===== src/rtl/sync_barcode_sched_pkg.sv =====
// sync_pkg: shared state encoding and default timing for the barcode scheduler.
package sync_pkg;
  typedef enum logic [1:0] {IDLE, START, GAP, BIT} state_t;
  localparam int FS               = 25000;
  localparam int NBITS_DEF        = 12;
  localparam int PULSE_FRAMES_DEF = 250;
  localparam int BIT_FRAMES_DEF   = 500;
endpackage


===== src/rtl/sync_barcode_sched_frame_timer.sv =====
// frame_timer: counts frame ticks up to a loadable length and strobes done on the last one.
module frame_timer #(
  parameter int W = 9
) (
  input  logic         clk,
  input  logic         rst_n,
  input  logic         clr,
  input  logic         tick,
  input  logic [W-1:0] len,
  output logic         done
);
  logic [W-1:0] cnt;
  assign done = tick && !clr && cnt == len - W'(1);
  always_ff @(posedge clk or negedge rst_n)
    if (!rst_n) cnt <= '0;
    else cnt <= (clr || done) ? '0 : tick ? cnt + W'(1) : cnt;
endmodule


===== src/rtl/sync_barcode_sched.sv =====
// sync_barcode_sched: serialises a seconds word as a frame-timed barcode on sync_out.
// Define SYNC_PARITY_EN to append an even-parity bit after the data bits.
module sync_barcode_sched
  import sync_pkg::*;
#(
  parameter int NBITS        = NBITS_DEF,
  parameter int PULSE_FRAMES = PULSE_FRAMES_DEF,
  parameter int BIT_FRAMES   = BIT_FRAMES_DEF
) (
  input  logic             clk,
  input  logic             rst_n,
  input  logic             en,
  input  logic             frame_tick,
  input  logic             sec_tvalid,
  input  logic [NBITS-1:0] sec_tdata,
  output logic             sec_tready,
  output logic             sync_out,
  output logic             busy,
  output logic [7:0]       drop_cnt
);
`ifdef SYNC_PARITY_EN
  localparam int NT = NBITS + 1;
`else
  localparam int NT = NBITS;
`endif
  localparam int MF = PULSE_FRAMES > BIT_FRAMES ? PULSE_FRAMES : BIT_FRAMES;
  localparam int W  = $clog2(MF + 1);
  localparam int BW = $clog2(NT + 1);
  state_t          state;
  logic [NT-1:0]   sh;
  logic [BW-1:0]   bit_idx;
  logic            done, load;
  logic [W-1:0]    len;
  logic [NT-1:0]   word;
  assign sec_tready = 1'b1;
  assign busy       = state != IDLE;
  assign load       = state == IDLE && en && sec_tvalid;
  assign len        = state == BIT ? W'(BIT_FRAMES) : W'(PULSE_FRAMES);
`ifdef SYNC_PARITY_EN
  assign word = {sec_tdata, ^sec_tdata};
`else
  assign word = sec_tdata;
`endif
  frame_timer #(.W(W)) u_timer (
    .clk  (clk),
    .rst_n(rst_n),
    .clr  (state == IDLE),
    .tick (frame_tick),
    .len  (len),
    .done (done)
  );
  always_ff @(posedge clk or negedge rst_n)
    if (!rst_n) begin
      state    <= IDLE;
      sh       <= '0;
      bit_idx  <= '0;
      sync_out <= 1'b0;
      drop_cnt <= '0;
    end else begin
      sync_out <= state == START || (state == BIT && sh[NT-1]);
      if (sec_tvalid && !load && drop_cnt != 8'hFF) drop_cnt <= drop_cnt + 8'd1;
      if (!en) state <= IDLE;
      else
        case (state)
          IDLE:  if (load) begin
                   state   <= START;
                   sh      <= word;
                   bit_idx <= '0;
                 end
          START: if (done) state <= GAP;
          GAP:   if (done) state <= BIT;
          BIT:   if (done) begin
                   sh      <= sh << 1;
                   bit_idx <= bit_idx + BW'(1);
                   if (bit_idx == BW'(NT - 1)) state <= IDLE;
                 end
          default: state <= IDLE;
        endcase
    end
endmodule


===== config.mk =====
export PLATFORM = ihp-sg13g2
export DESIGN_NAME = sync_barcode_sched
export DESIGN_NICKNAME = d
export VERILOG_FILES = /design/src/rtl/sync_barcode_sched_pkg.sv /design/src/rtl/sync_barcode_sched_frame_timer.sv /design/src/rtl/sync_barcode_sched.sv
export SDC_FILE = /design/constraint.sdc
export NUM_CORES = 1
export LEC_CHECK = 0
export ABC_CLOCK_PERIOD_IN_PS = 3600
export BUFFER_PORTS_ARGS = -buffer_cell sg13g2_buf_2
export CORE_MARGIN = 20
export CORE_UTILIZATION = 50
export DETAILED_ROUTE_END_ITERATION = 8
export GPL_ROUTABILITY_DRIVEN = 0
export PLACE_DENSITY = 0.78
export SLEW_MARGIN = 25
export SYNTH_ARGS = -nofsm -noshare
export SYNTH_HDL_FRONTEND = slang
export SYNTH_SLANG_ARGS = --single-unit

===== constraint.sdc =====
create_clock -name clk -period 3.6 [get_ports clk]
set_input_delay 0.72 -clock clk [delete_from_list [all_inputs] [get_ports clk]]
set_output_delay 0.72 -clock clk [all_outputs]
set_load 0.005 [all_outputs]

===== ihp-sg13g2_excerpts/config.mk =====
# From ihp-sg13g2/config.mk (excerpt)
# The design's config.mk overrides what is set with ?=.
export DONT_USE_CELLS += \
sg13g2_lgcp_1 \
sg13g2_sighold \
sg13g2_slgcp_1 \
sg13g2_dfrbp_2
export CORE_MARGIN ?= 17.5
export PLACE_DENSITY ?= 0.65
export MIN_ROUTING_LAYER    ?= Metal2
export MAX_ROUTING_LAYER    ?= Metal5

===== ihp-sg13g2_excerpts/tech.lef =====
# From ihp-sg13g2/lef/sg13g2_tech.lef (excerpt)
LAYER Metal2
  TYPE ROUTING ;
  DIRECTION VERTICAL ;
  PITCH 0.48 ;
  WIDTH 0.20 ;
END Metal2
LAYER Metal3
  TYPE ROUTING ;
  DIRECTION HORIZONTAL ;
  PITCH 0.42 ;
  WIDTH 0.20 ;
END Metal3
LAYER Metal4
  TYPE ROUTING ;
  DIRECTION VERTICAL ;
  PITCH 0.48 ;
  WIDTH 0.20 ;
END Metal4
LAYER Metal5
  TYPE ROUTING ;
  DIRECTION HORIZONTAL ;
  PITCH 0.42 ;
  WIDTH 0.20 ;
END Metal5
# From ihp-sg13g2/lef/sg13g2_stdcell.lef (excerpt)
SITE CoreSite
  CLASS CORE ;
  SIZE 0.48 BY 3.78 ;
END CoreSite

===== ihp-sg13g2_excerpts/setRC.tcl =====
# From ihp-sg13g2/setRC.tcl (excerpt)
# Resistance in kohm and capacitance in pF, per um of wire. Final timing uses extracted values instead.
set_layer_rc -layer Metal2 -resistance 2.53519E-03 -capacitance 1.69121E-04
set_layer_rc -layer Metal3 -resistance 1.54329E-03 -capacitance 1.82832E-04
set_layer_rc -layer Metal4 -resistance 6.31424E-04 -capacitance 1.66454E-04
set_layer_rc -layer Metal5 -resistance 6.84051E-04 -capacitance 8.57431E-05
set_wire_rc -signal -resistance 2.07259E-03 -capacitance 1.73072E-04
set_wire_rc -clock -resistance 2.48603E-03 -capacitance 1.44812E-04

===== ihp-sg13g2_excerpts/cells.lib =====
/* An excerpt, not the whole library; the values are those that the flow read. Cells: for some kinds
   of gate, the type with the most instances after synthesis of the first run. Some cells of the
   worst setup path after layout of the first run are included. Delay tables are given for some arcs
   of that path. Of an arc's conditions, only those that set its delay on the path are kept. Other
   cells, attributes and tables are omitted. */
/* ihp-sg13g2/lib/sg13g2_stdcell_typ_1p20V_25C.lib */
library (sg13g2_stdcell_typ_1p20V_25C) {
  delay_model : table_lookup;
  capacitive_load_unit (1,pf);
  leakage_power_unit : "1pW";
  time_unit : "1ns";
  voltage_unit : "1V";
  nom_temperature : 25;
  nom_voltage : 1.2;
  operating_conditions (sg13g2_stdcell_typ_1p20V_25C) {
    process : 1;
    temperature : 25;
    voltage : 1.2;
  }
  lu_table_template (TIMING_DELAY_7x7ds1) {
    variable_1 : input_net_transition;
    variable_2 : total_output_net_capacitance;
  }
  cell (sg13g2_and2_1) {
    area : 9.072;
    cell_leakage_power : 137.61;
    pin (X) {
      direction : "output";
      function : "(A*B)";
      max_capacitance : 0.3;
    }
    pin (A) {
      direction : "input";
      capacitance : 0.00254256;
    }
    pin (B) {
      direction : "input";
      capacitance : 0.00253612;
    }
  }
  cell (sg13g2_buf_1) {
    area : 7.2576;
    pin (X) {
      direction : "output";
      function : "A";
      max_capacitance : 0.3;
      timing () {
        related_pin : "A";
        timing_sense : positive_unate;
        timing_type : combinational;
        cell_rise (TIMING_DELAY_7x7ds1) {
          index_1 ("0.0186, 0.0966, 0.174, 0.3294, 0.6408, 1.263, 2.5074");
          index_2 ("0.001, 0.0234, 0.039, 0.0648, 0.108, 0.18, 0.3");
          values ( \
            "0.0497009, 0.115315, 0.158891, 0.230819, 0.350969, 0.551218, 0.884669", \
            "0.0829743, 0.149228, 0.192875, 0.26469, 0.385024, 0.585176, 0.91895", \
            "0.103788, 0.170779, 0.214343, 0.286279, 0.406452, 0.606907, 0.940268", \
            "0.132908, 0.202704, 0.246186, 0.317797, 0.437829, 0.63809, 0.971759", \
            "0.172056, 0.249008, 0.292117, 0.363637, 0.483223, 0.683356, 1.01661", \
            "0.224761, 0.315172, 0.358203, 0.429152, 0.5489, 0.747993, 1.08054", \
            "0.295565, 0.406667, 0.45348, 0.525325, 0.64542, 0.845755, 1.1786" \
          );
        }
      }
    }
    pin (A) {
      direction : "input";
      capacitance : 0.00226339;
    }
  }
  cell (sg13g2_dfrbpq_1) {
    area : 48.9888;
    cell_leakage_power : 510.516;
    pin (Q) {
      direction : "output";
      function : "IQ";
      max_capacitance : 0.3;
    }
    pin (CLK) {
      direction : "input";
      capacitance : 0.00276968;
    }
    pin (D) {
      direction : "input";
      capacitance : 0.00141962;
    }
    pin (RESET_B) {
      direction : "input";
      capacitance : 0.00508666;
    }
    ff (IQ,IQN) {
      clear : "RESET_B'";
      clocked_on : "CLK";
      next_state : "D";
    }
  }
  cell (sg13g2_mux2_1) {
    area : 18.144;
    cell_leakage_power : 246.339;
    pin (X) {
      direction : "output";
      function : "(!S*A0)+(S*A1)";
      max_capacitance : 0.3;
      timing () {
        related_pin : "S";
        timing_sense : negative_unate;
        timing_type : combinational;
        when : "(A0 * !A1)";
        cell_fall (TIMING_DELAY_7x7ds1) {
          index_1 ("0.0186, 0.0966, 0.174, 0.3294, 0.6408, 1.263, 2.5074");
          index_2 ("0.001, 0.0234, 0.039, 0.0648, 0.108, 0.18, 0.3");
          values ( \
            "0.138607, 0.204684, 0.240811, 0.299048, 0.395457, 0.555442, 0.821987", \
            "0.171992, 0.237997, 0.274246, 0.332492, 0.428918, 0.58914, 0.855724", \
            "0.193266, 0.259153, 0.295551, 0.353757, 0.450214, 0.610351, 0.876965", \
            "0.223782, 0.289763, 0.326061, 0.384371, 0.480781, 0.640974, 0.90745", \
            "0.268417, 0.334422, 0.370815, 0.429111, 0.525507, 0.685743, 0.952196", \
            "0.330238, 0.396961, 0.433315, 0.491585, 0.588106, 0.748273, 1.01484", \
            "0.412935, 0.481315, 0.517845, 0.576458, 0.672935, 0.833431, 1.0999" \
          );
        }
      }
    }
    pin (A0) {
      direction : "input";
      capacitance : 0.00278055;
    }
    pin (A1) {
      direction : "input";
      capacitance : 0.00288461;
    }
    pin (S) {
      direction : "input";
      capacitance : 0.00505031;
    }
  }
  cell (sg13g2_nand2b_1) {
    area : 9.072;
    pin (Y) {
      direction : "output";
      function : "!(!A_N*B)";
      max_capacitance : 0.3;
      timing () {
        related_pin : "A_N";
        timing_sense : positive_unate;
        timing_type : combinational;
        cell_rise (TIMING_DELAY_7x7ds1) {
          index_1 ("0.0186, 0.0966, 0.174, 0.3294, 0.6408, 1.263, 2.5074");
          index_2 ("0.001, 0.0234, 0.039, 0.0648, 0.108, 0.18, 0.3");
          values ( \
            "0.0520899, 0.117563, 0.161084, 0.23316, 0.35317, 0.5536, 0.887144", \
            "0.0854411, 0.151485, 0.195193, 0.267197, 0.387421, 0.587662, 0.921631", \
            "0.106475, 0.173123, 0.216762, 0.288729, 0.409, 0.609352, 0.943071", \
            "0.136113, 0.205001, 0.248552, 0.320037, 0.440378, 0.640785, 0.97438", \
            "0.176159, 0.251246, 0.294552, 0.365985, 0.48575, 0.68581, 1.01954", \
            "0.230913, 0.318409, 0.361631, 0.432675, 0.552261, 0.75204, 1.08467", \
            "0.301708, 0.409804, 0.456663, 0.529058, 0.649462, 0.848381, 1.18183" \
          );
        }
      }
    }
    pin (A_N) {
      direction : "input";
      capacitance : 0.00224218;
    }
    pin (B) {
      direction : "input";
      capacitance : 0.00302537;
    }
  }
  cell (sg13g2_nand3_1) {
    area : 9.072;
    cell_leakage_power : 87.1848;
    pin (Y) {
      direction : "output";
      function : "!(A*B*C)";
      max_capacitance : 0.3;
    }
    pin (A) {
      direction : "input";
      capacitance : 0.00287977;
    }
    pin (B) {
      direction : "input";
      capacitance : 0.00300949;
    }
    pin (C) {
      direction : "input";
      capacitance : 0.00297917;
    }
  }
  cell (sg13g2_xor2_1) {
    area : 14.5152;
    cell_leakage_power : 184.817;
    pin (X) {
      direction : "output";
      function : "(A^B)";
      max_capacitance : 0.3;
    }
    pin (A) {
      direction : "input";
      capacitance : 0.00574527;
    }
    pin (B) {
      direction : "input";
      capacitance : 0.00513561;
    }
  }
}

## The excerpt's cells in the synthesized netlist of the first run

Instances and area:

| cell | count | area (µm²) |
|---|---|---|
| dfrbpq_1 | 36 | 1,763.6 |
| mux2_1 | 27 | 489.9 |
| nand3_1 | 12 | 108.9 |
| and2_1 | 11 | 99.8 |
| xor2_1 | 8 | 116.1 |
| buf_1 | 5 | 36.3 |
| nand2b_1 | 3 | 27.2 |
| other types (19) | 71 | 725.6 |
| total | 173 | 3,367.4 |

## Worst setup path after layout of the first run, arc by arc

Loads are pin plus wire capacitance. Wire resistance can move a delay away from a plain table lookup.

| launch | value |
|---|---|
| kind | input -> register |
| input arrival | 0.7200 ns |

Arc by arc:

| cell | timing arc | transitions | input wire delay (ns) | input slew (ns) | fanout | output load (pF) | arc delay (ns) |
|---|---|---|---|---|---|---|---|
| buf_2 | A to X | rise to rise | 0.0000 | 0.0001 | 5 | 0.0216 | 0.0784 |
| nand3b_1 | B to Y | rise to fall | 0.0004 | 0.0531 | 4 | 0.0167 | 0.1654 |
| nor4_2 | B to Y | fall to rise | 0.0002 | 0.1615 | 5 | 0.0176 | 0.2470 |
| nand2b_1 | A_N to Y | rise to rise | 0.0001 | 0.2063 | 5 | 0.0231 | 0.1786 |
| buf_1 | A to X | rise to rise | 0.0004 | 0.1098 | 5 | 0.0301 | 0.1716 |
| buf_1 | A to X | rise to rise | 0.0001 | 0.1288 | 8 | 0.0500 | 0.2320 |
| mux2_1 | S to X | rise to fall | 0.0006 | 0.2080 | 1 | 0.0034 | 0.2072 |

| at the end point | value |
|---|---|
| data arrival time | 2.0019 ns |
| required time | 3.7015 ns |
| setup slack | 1.6996 ns |

==> results of run 1 <==
sequential cells by signal, summed over array words and instances (netlist names):
signal and flops:
sh 12, drop_cnt 8, sync_out 1, bit_idx 4, state 2, u_timer.cnt 9
per-stage QoR:
stage	hold slack, ps	util [%]	area, sq um	power [uW]
6_report	300	57.6	3730	938
4_1_cts	303	57.6	3730	946
3_5_place_dp	292	55.2	3580	758
5_1_grt	323	57.6	3730	978
3_3_place_gp	285	55.2	3580	753
2_1_floorplan	271	-	3370	707
worst max-delay path, stage by stage:
cell	delay (ps)
buf_2	80
nand3b_1	170
nor4_2	250
nand2b_1	180
buf_1	170
buf_1	230
mux2_1	210
cells by family (layout without fill, tap and decap cells):
kind of cell,count (synthesis),in the layout
AOI/OAI and AO/OA,16,16
xor gates and xnor gates,13,13
buffers and inverters,16,59
DFF,36,36
muxes,27,27
other,1,1
and+or+nand+nor,64,64
Yosys cell counts, drive strengths merged:
library cell	number
nor3	8
dfrbpq	36
and2	11
nand3	12
o21ai	4
nand2b	3
xor2	8
tiehi	1
xnor2	5
a21o	1
or2	1
nand3b	2
a22oi	3
nand2	7
nor4	1
and4	3
nor2	8
or3	1
a21oi	8
inv	8
nand4	7
mux2	27
buf	8
how the worst max path moves through the flow:
stage	startpoint	endpoint	slack, ps	depth (start not counted)
after global placement	frame_tick	sh[1]	1500	7
after global routing	frame_tick	sh[3]	1600	7
after floorplan	frame_tick	sh[1]	1970	6
final	frame_tick	sh[1]	1700	7
after CTS	frame_tick	sh[1]	1690	7
after detailed placement	frame_tick	sh[3]	1450	7
per-layer routing:
| metal | GRT usage [%] | wire length [um] | vias to the layer above |
|---|---|---|---|
| Metal2 | 12.7 | 2650 | 598 |
| Metal4 | 0 | 64 | 0 |
| Metal5 | 0 | 0 | - |
| Metal1 | - | - | 714 |
| Metal3 | 8.24 | 2300 | 12 |
layout make-up:
type                    instances  area [sq um]  area share, %
clock buffers                   9           131           3.50
clock inverters                 4          21.8          0.584
inverters                       8          43.5           1.17
multi-input cells             120          1440           38.6
flip-flops and latches         36          1760           47.3
tie cells                       1          7.26          0.195
repair buffers                 38           323           8.66
power groups by stage:
stage	clock network (uW)	registers, uW	logic [uW]
finish	190	652	96.5
CTS	194	653	98.7
floorplan	0	651	56.4
detailed placement	0	657	101
global placement	0	657	96.6
global route	212	658	108
layout by cell type (no fill, tap or decap), drive strengths merged, types with 8 or more instances in the layout:
cell / count
mux2: 27
nor3: 8
nand3: 12
and2: 11
xor2: 8
buf: 47
nor2: 8
inv: 12
dfrbpq: 36
a21oi: 8
==> reports/qor.yml, run 1 <==
yosys:
  ys_ff_latch: 36
  syn_avg_cell_area_sq_um: 19.5
  netlist.area_leader.share_pct: 52.4
  synth_seq_area_share_pct: 52.4
  syn-num-nets: 190
  synth_compound_area_share_pct: 4.58
  synth.distinct_cells: 26
  synth_warnings: 1
  synth_comb_area_leader: "simple AND/OR/NAND/NOR gates"
  synth.largest_area_cell: "dfrbpq_1"
  syn_area_sq_um: 3370
  synthesis.instances: 173
  yosys-top-cells-area: "dfrbpq_1, mux2_1, xor2_1, nand3_1, and2_1"
  synth_xor_area_share_pct: 5.60
  synth_mux_area_share_pct: 14.5
  synthSimpleGateAreaFrac_pct: 18.0
floorplan:
  initial_core_util_pct: 52.0
  dieHeight_um: 122
  core-area_sq_um: 6480
  die-area_sq_um: 14900
  io_pins: 28
  tap-cell-count: 0
  die_w_um: 122
  rows: 21
setup_path:
  r2r.worst_path.cells: 6
  reg2reg_slack_ps: 1970
  timing.rr.start: "u_timer.cnt[4]"
  timing.rr.end: "sh[1]"
  path_class: "primary input to flop"
  worst-path-max-fanout: 8
  required_ps: 3700
  endpoint_kind: "flop"
  cp-start-kind: "primary input"
  worst_ep_arrival_time_ps: 2000
cts:
  path_clk_slew_ps: 40
  cts_made_buffers: 9
  cts.path.max_buffers: 2
  cts_resized: 0
  cts.sinks: 36
  hold_buffers: 0
  cts_tree: "built"
  insertion_delay_ps: 220
  cts_root_buffer: "buf_4"
  cts_max_level: 3
  post-cts-setup-buffers: 0
placed_design:
  place_ws_ps: 1450
  io_buffers: 26
  hpwlAfterDp_um: 3760
  placedCellCount: 203
detailed_routing:
  avgViaCountPerCell: 6.13
  route.detailed.drc: 0
  first_iter_violations: 135
  dr.pass1.iters: 4
  num_vias: 1324
  routedWlPerCell_um: 23.2
  drt_wl_total_um: 5020
  ant_nets: 0
worst_hold_path:
  worstHoldPathCells: 1
  holdCritPathClass: "flop to flop"
  min_to: "drop_cnt[3]"
  min_from: "drop_cnt[3]"
power:
  vdd_drop_max_mv: 2.19
  powerDensity_nw_per_um2: 251
  p_switching_uw: 164
  power_frac_seq_pct: 69.5
  p_clk_share_pct: 20.2
  swShare_pct: 17.5
  combPwrFrac_pct: 10.3
  p_leak_uw: 0.186
  internal_power_uw: 773
timing:
  finalMaxSlewViolations: 0
  fmax_mhz: 526
  fin_ws_ps: 1700
  finalHoldViolations: 0
  tightestPinTransition_ps: 331
  timing.final.crit_share_pct: 52.8
  final.min_clock_period_ps: 1900
  tns_ps: 0
  drv_fanout: 0
  rsz0062_at_grt: "no"
  maxSlewHeadroom_pct: 86.8
  setup_violations: 0
  fin_worst_skew_ps: 3.24
grt:
  antenna_found_initial: 0
  grt_max_degree: 9
  grtUsageTotal_pct: 5.10
  grt_pass1_wl_um: 8290
  grt_overflow: 0
  grt_pass1_vias: 1422
status:
  status: "finished, final reports clean"
cells_and_area:
  diodes: 0
  fillers: 360
  syn2layout_area_growth_pct: 10.7
  finalNetCount: 231
  fin_cells: 216
  drive_above_1_share_pct: 16.7
run:
  maxCapViolations: 0
(Power assumes the default switching activity.)
==> inputs of run 2 (changes only) <==
--- a/config.mk
+++ b/config.mk
@@ -5,13 +5,13 @@
 export SDC_FILE = /design/constraint.sdc
 export NUM_CORES = 1
 export LEC_CHECK = 0
-export ABC_CLOCK_PERIOD_IN_PS = 3600
+export ABC_CLOCK_PERIOD_IN_PS = 1700
 export BUFFER_PORTS_ARGS = -buffer_cell sg13g2_buf_2
 export CORE_MARGIN = 20
 export CORE_UTILIZATION = 50
 export DETAILED_ROUTE_END_ITERATION = 8
 export GPL_ROUTABILITY_DRIVEN = 0
-export PLACE_DENSITY = 0.78
+export PLACE_DENSITY = 0.8
 export SLEW_MARGIN = 25
 export SYNTH_ARGS = -nofsm -noshare
 export SYNTH_HDL_FRONTEND = slang
==> constraint.sdc (replaced) <==
create_clock -name clk -period 1.7 [get_ports clk]
set_input_delay 0.34 -clock clk [delete_from_list [all_inputs] [get_ports clk]]
set_output_delay 0.34 -clock clk [all_outputs]
set_load 0.005 [all_outputs]
==> run 2 against run 1 <==
  * Sequential power up 110%
  * Critical path depth down 2
  * Hold slack got worse by 2.9 ps
  * First-iteration DRC count down 55%
  * Combinational power rose by 110%
  * Wire length fell by 7.1%
  * Global-route usage fell by 0.37 points
  * Clock power is 100% higher
  * Cell count increased by 0.46%
  * Critical endpoint is now sh[8]
==> reports/qor.yml, run 2 (synthesis results as in run 1) <==
status:
  status: "finished, final reports clean"
floorplan:
  initial_core_util_pct: 52.0
  tap-cell-count: 0
  io_pins: 28
  rows: 21
  die_w_um: 122
  dieHeight_um: 122
  core-area_sq_um: 6480
  die-area_sq_um: 14900
cts:
  hold_buffers: 0
  cts_resized: 0
  cts.path.max_buffers: 2
  path_clk_slew_ps: 40
  cts_made_buffers: 9
  post-cts-setup-buffers: 0
  insertion_delay_ps: 220
  cts_root_buffer: "buf_4"
  cts.sinks: 36
  cts_max_level: 3
  cts_tree: "built"
detailed_routing:
  num_vias: 1294
  route.detailed.drc: 0
  dr.pass1.iters: 4
  avgViaCountPerCell: 5.96
  routedWlPerCell_um: 21.5
  ant_nets: 0
  first_iter_violations: 61
  drt_wl_total_um: 4660
grt:
  grt_max_degree: 9
  grtUsageTotal_pct: 4.74
  grt_overflow: 0
  grt_pass1_wl_um: 7600
  grt_pass1_vias: 1322
  antenna_found_initial: 0
cells_and_area:
  largest_reg_flops: 12
  fin_util_pct: 57.7
  most-common-layout-cells: "dfrbpq_1, mux2_1, buf_2"
  drive_above_1_share_pct: 17.1
  reg_top3: "sh (12), u_timer.cnt (9), drop_cnt (8)"
  finalNetCount: 232
  final_common_cell: "dfrbpq_1"
  syn2layout_area_growth_pct: 11.0
  top_register: "sh"
  diodes: 0
timing:
  fin_worst_skew_ps: 3.21
  tns_ps: 0
  timing.final.crit_share_pct: 75.5
  fin_ws_ps: 416
  fmax_mhz: 779
  tightestPinTransition_ps: 332
  setup_violations: 0
  fin_hold_ws_ps: 297
  finalHoldViolations: 0
  finalMaxSlewViolations: 0
  drv_fanout: 0
  maxSlewHeadroom_pct: 86.8
  final.min_clock_period_ps: 1280
  rsz0062_at_grt: "no"
setup_path:
  worst_ep_arrival_time_ps: 1390
  cp-start-kind: "flop"
  cp.buffers_inverters: 1
  cp_cell_sequence: "nand4_1 -> nor4_2 -> nand2b_1 -> buf_1 -> mux2_1"
  worst-path-max-fanout: 8
  critPathMaxStageDelay_ps: 230
  crit_family: "simple AND/OR/NAND/NOR gates"
  endpoint_kind: "flop"
  cpMaxStageDelayCell: "nand4_1"
  required_ps: 1800
  path_class: "flop to flop"
power:
  powerDensity_nw_per_um2: 526
  p_leak_uw: 0.191
  power_uw: 1970
  vdd_drop_max_mv: 2.75
worst_hold_path:
  holdCritPathClass: "flop to flop"
placed_design:
  hpwlAfterDp_um: 3710
  io_buffers: 26
  place_ws_ps: 273
run:
  maxCapViolations: 0
run 2: power by group:
group          switching [uW]  internal (uW)  total [uW]
registers                64.6           1310        1380
clock network             183            200         383
logic                    81.0            123         204
run 2: per-layer routing:
layer | global-route usage [%] | share of wire (%) | wire length, um | vias up
Metal5 | 0 | 0 | 0 | -
Metal4 | 0 | 1.3 | 61 | 0
Metal3 | 8.04 | 47 | 2180 | 15
Metal2 | 11.3 | 52 | 2410 | 554
Metal1 | - | - | - | 725
run 2: cell type report:
class | count | area, sq um
clock buffer | 9 | 131
clock inverter | 4 | 21.8
fill | 342 | 2740
inverter | 8 | 43.5
multi-input combinational | 120 | 1440
sequential | 36 | 1760
tie | 1 | 7.26
timing repair buffer | 39 | 332
run 2: metrics by stage:
stage,area [sq um],cells
2_1_floorplan,3370,173
4_1_cts,3740,217
3_3_place_gp,3590,204
6_report,3740,217
3_5_place_dp,3590,204
5_1_grt,3740,217
run 2: worst paths after layout:
check | start | to | slack, ps | cells past startpoint
setup / recovery | u_timer.cnt[4] | sh[8] | 420 | 5
hold / removal | sh[11] | sync_out | 300 | 2
setup reg to reg | u_timer.cnt[4] | sh[8] | 420 | 5
hold reg to reg | sh[11] | sync_out | 300 | 2
max in group asynchronous | rst_n | u_timer.cnt[5] | 960 | 3
min in group asynchronous | rst_n | drop_cnt[7] | 350 | 1
run 2: worst register-to-register path, stage delays in order, from the launching register on:
cell      delay, ps
dfrbpq_1        210
nand4_1         230
nor4_2          190
nand2b_1        110
buf_1           210
mux2_1          210
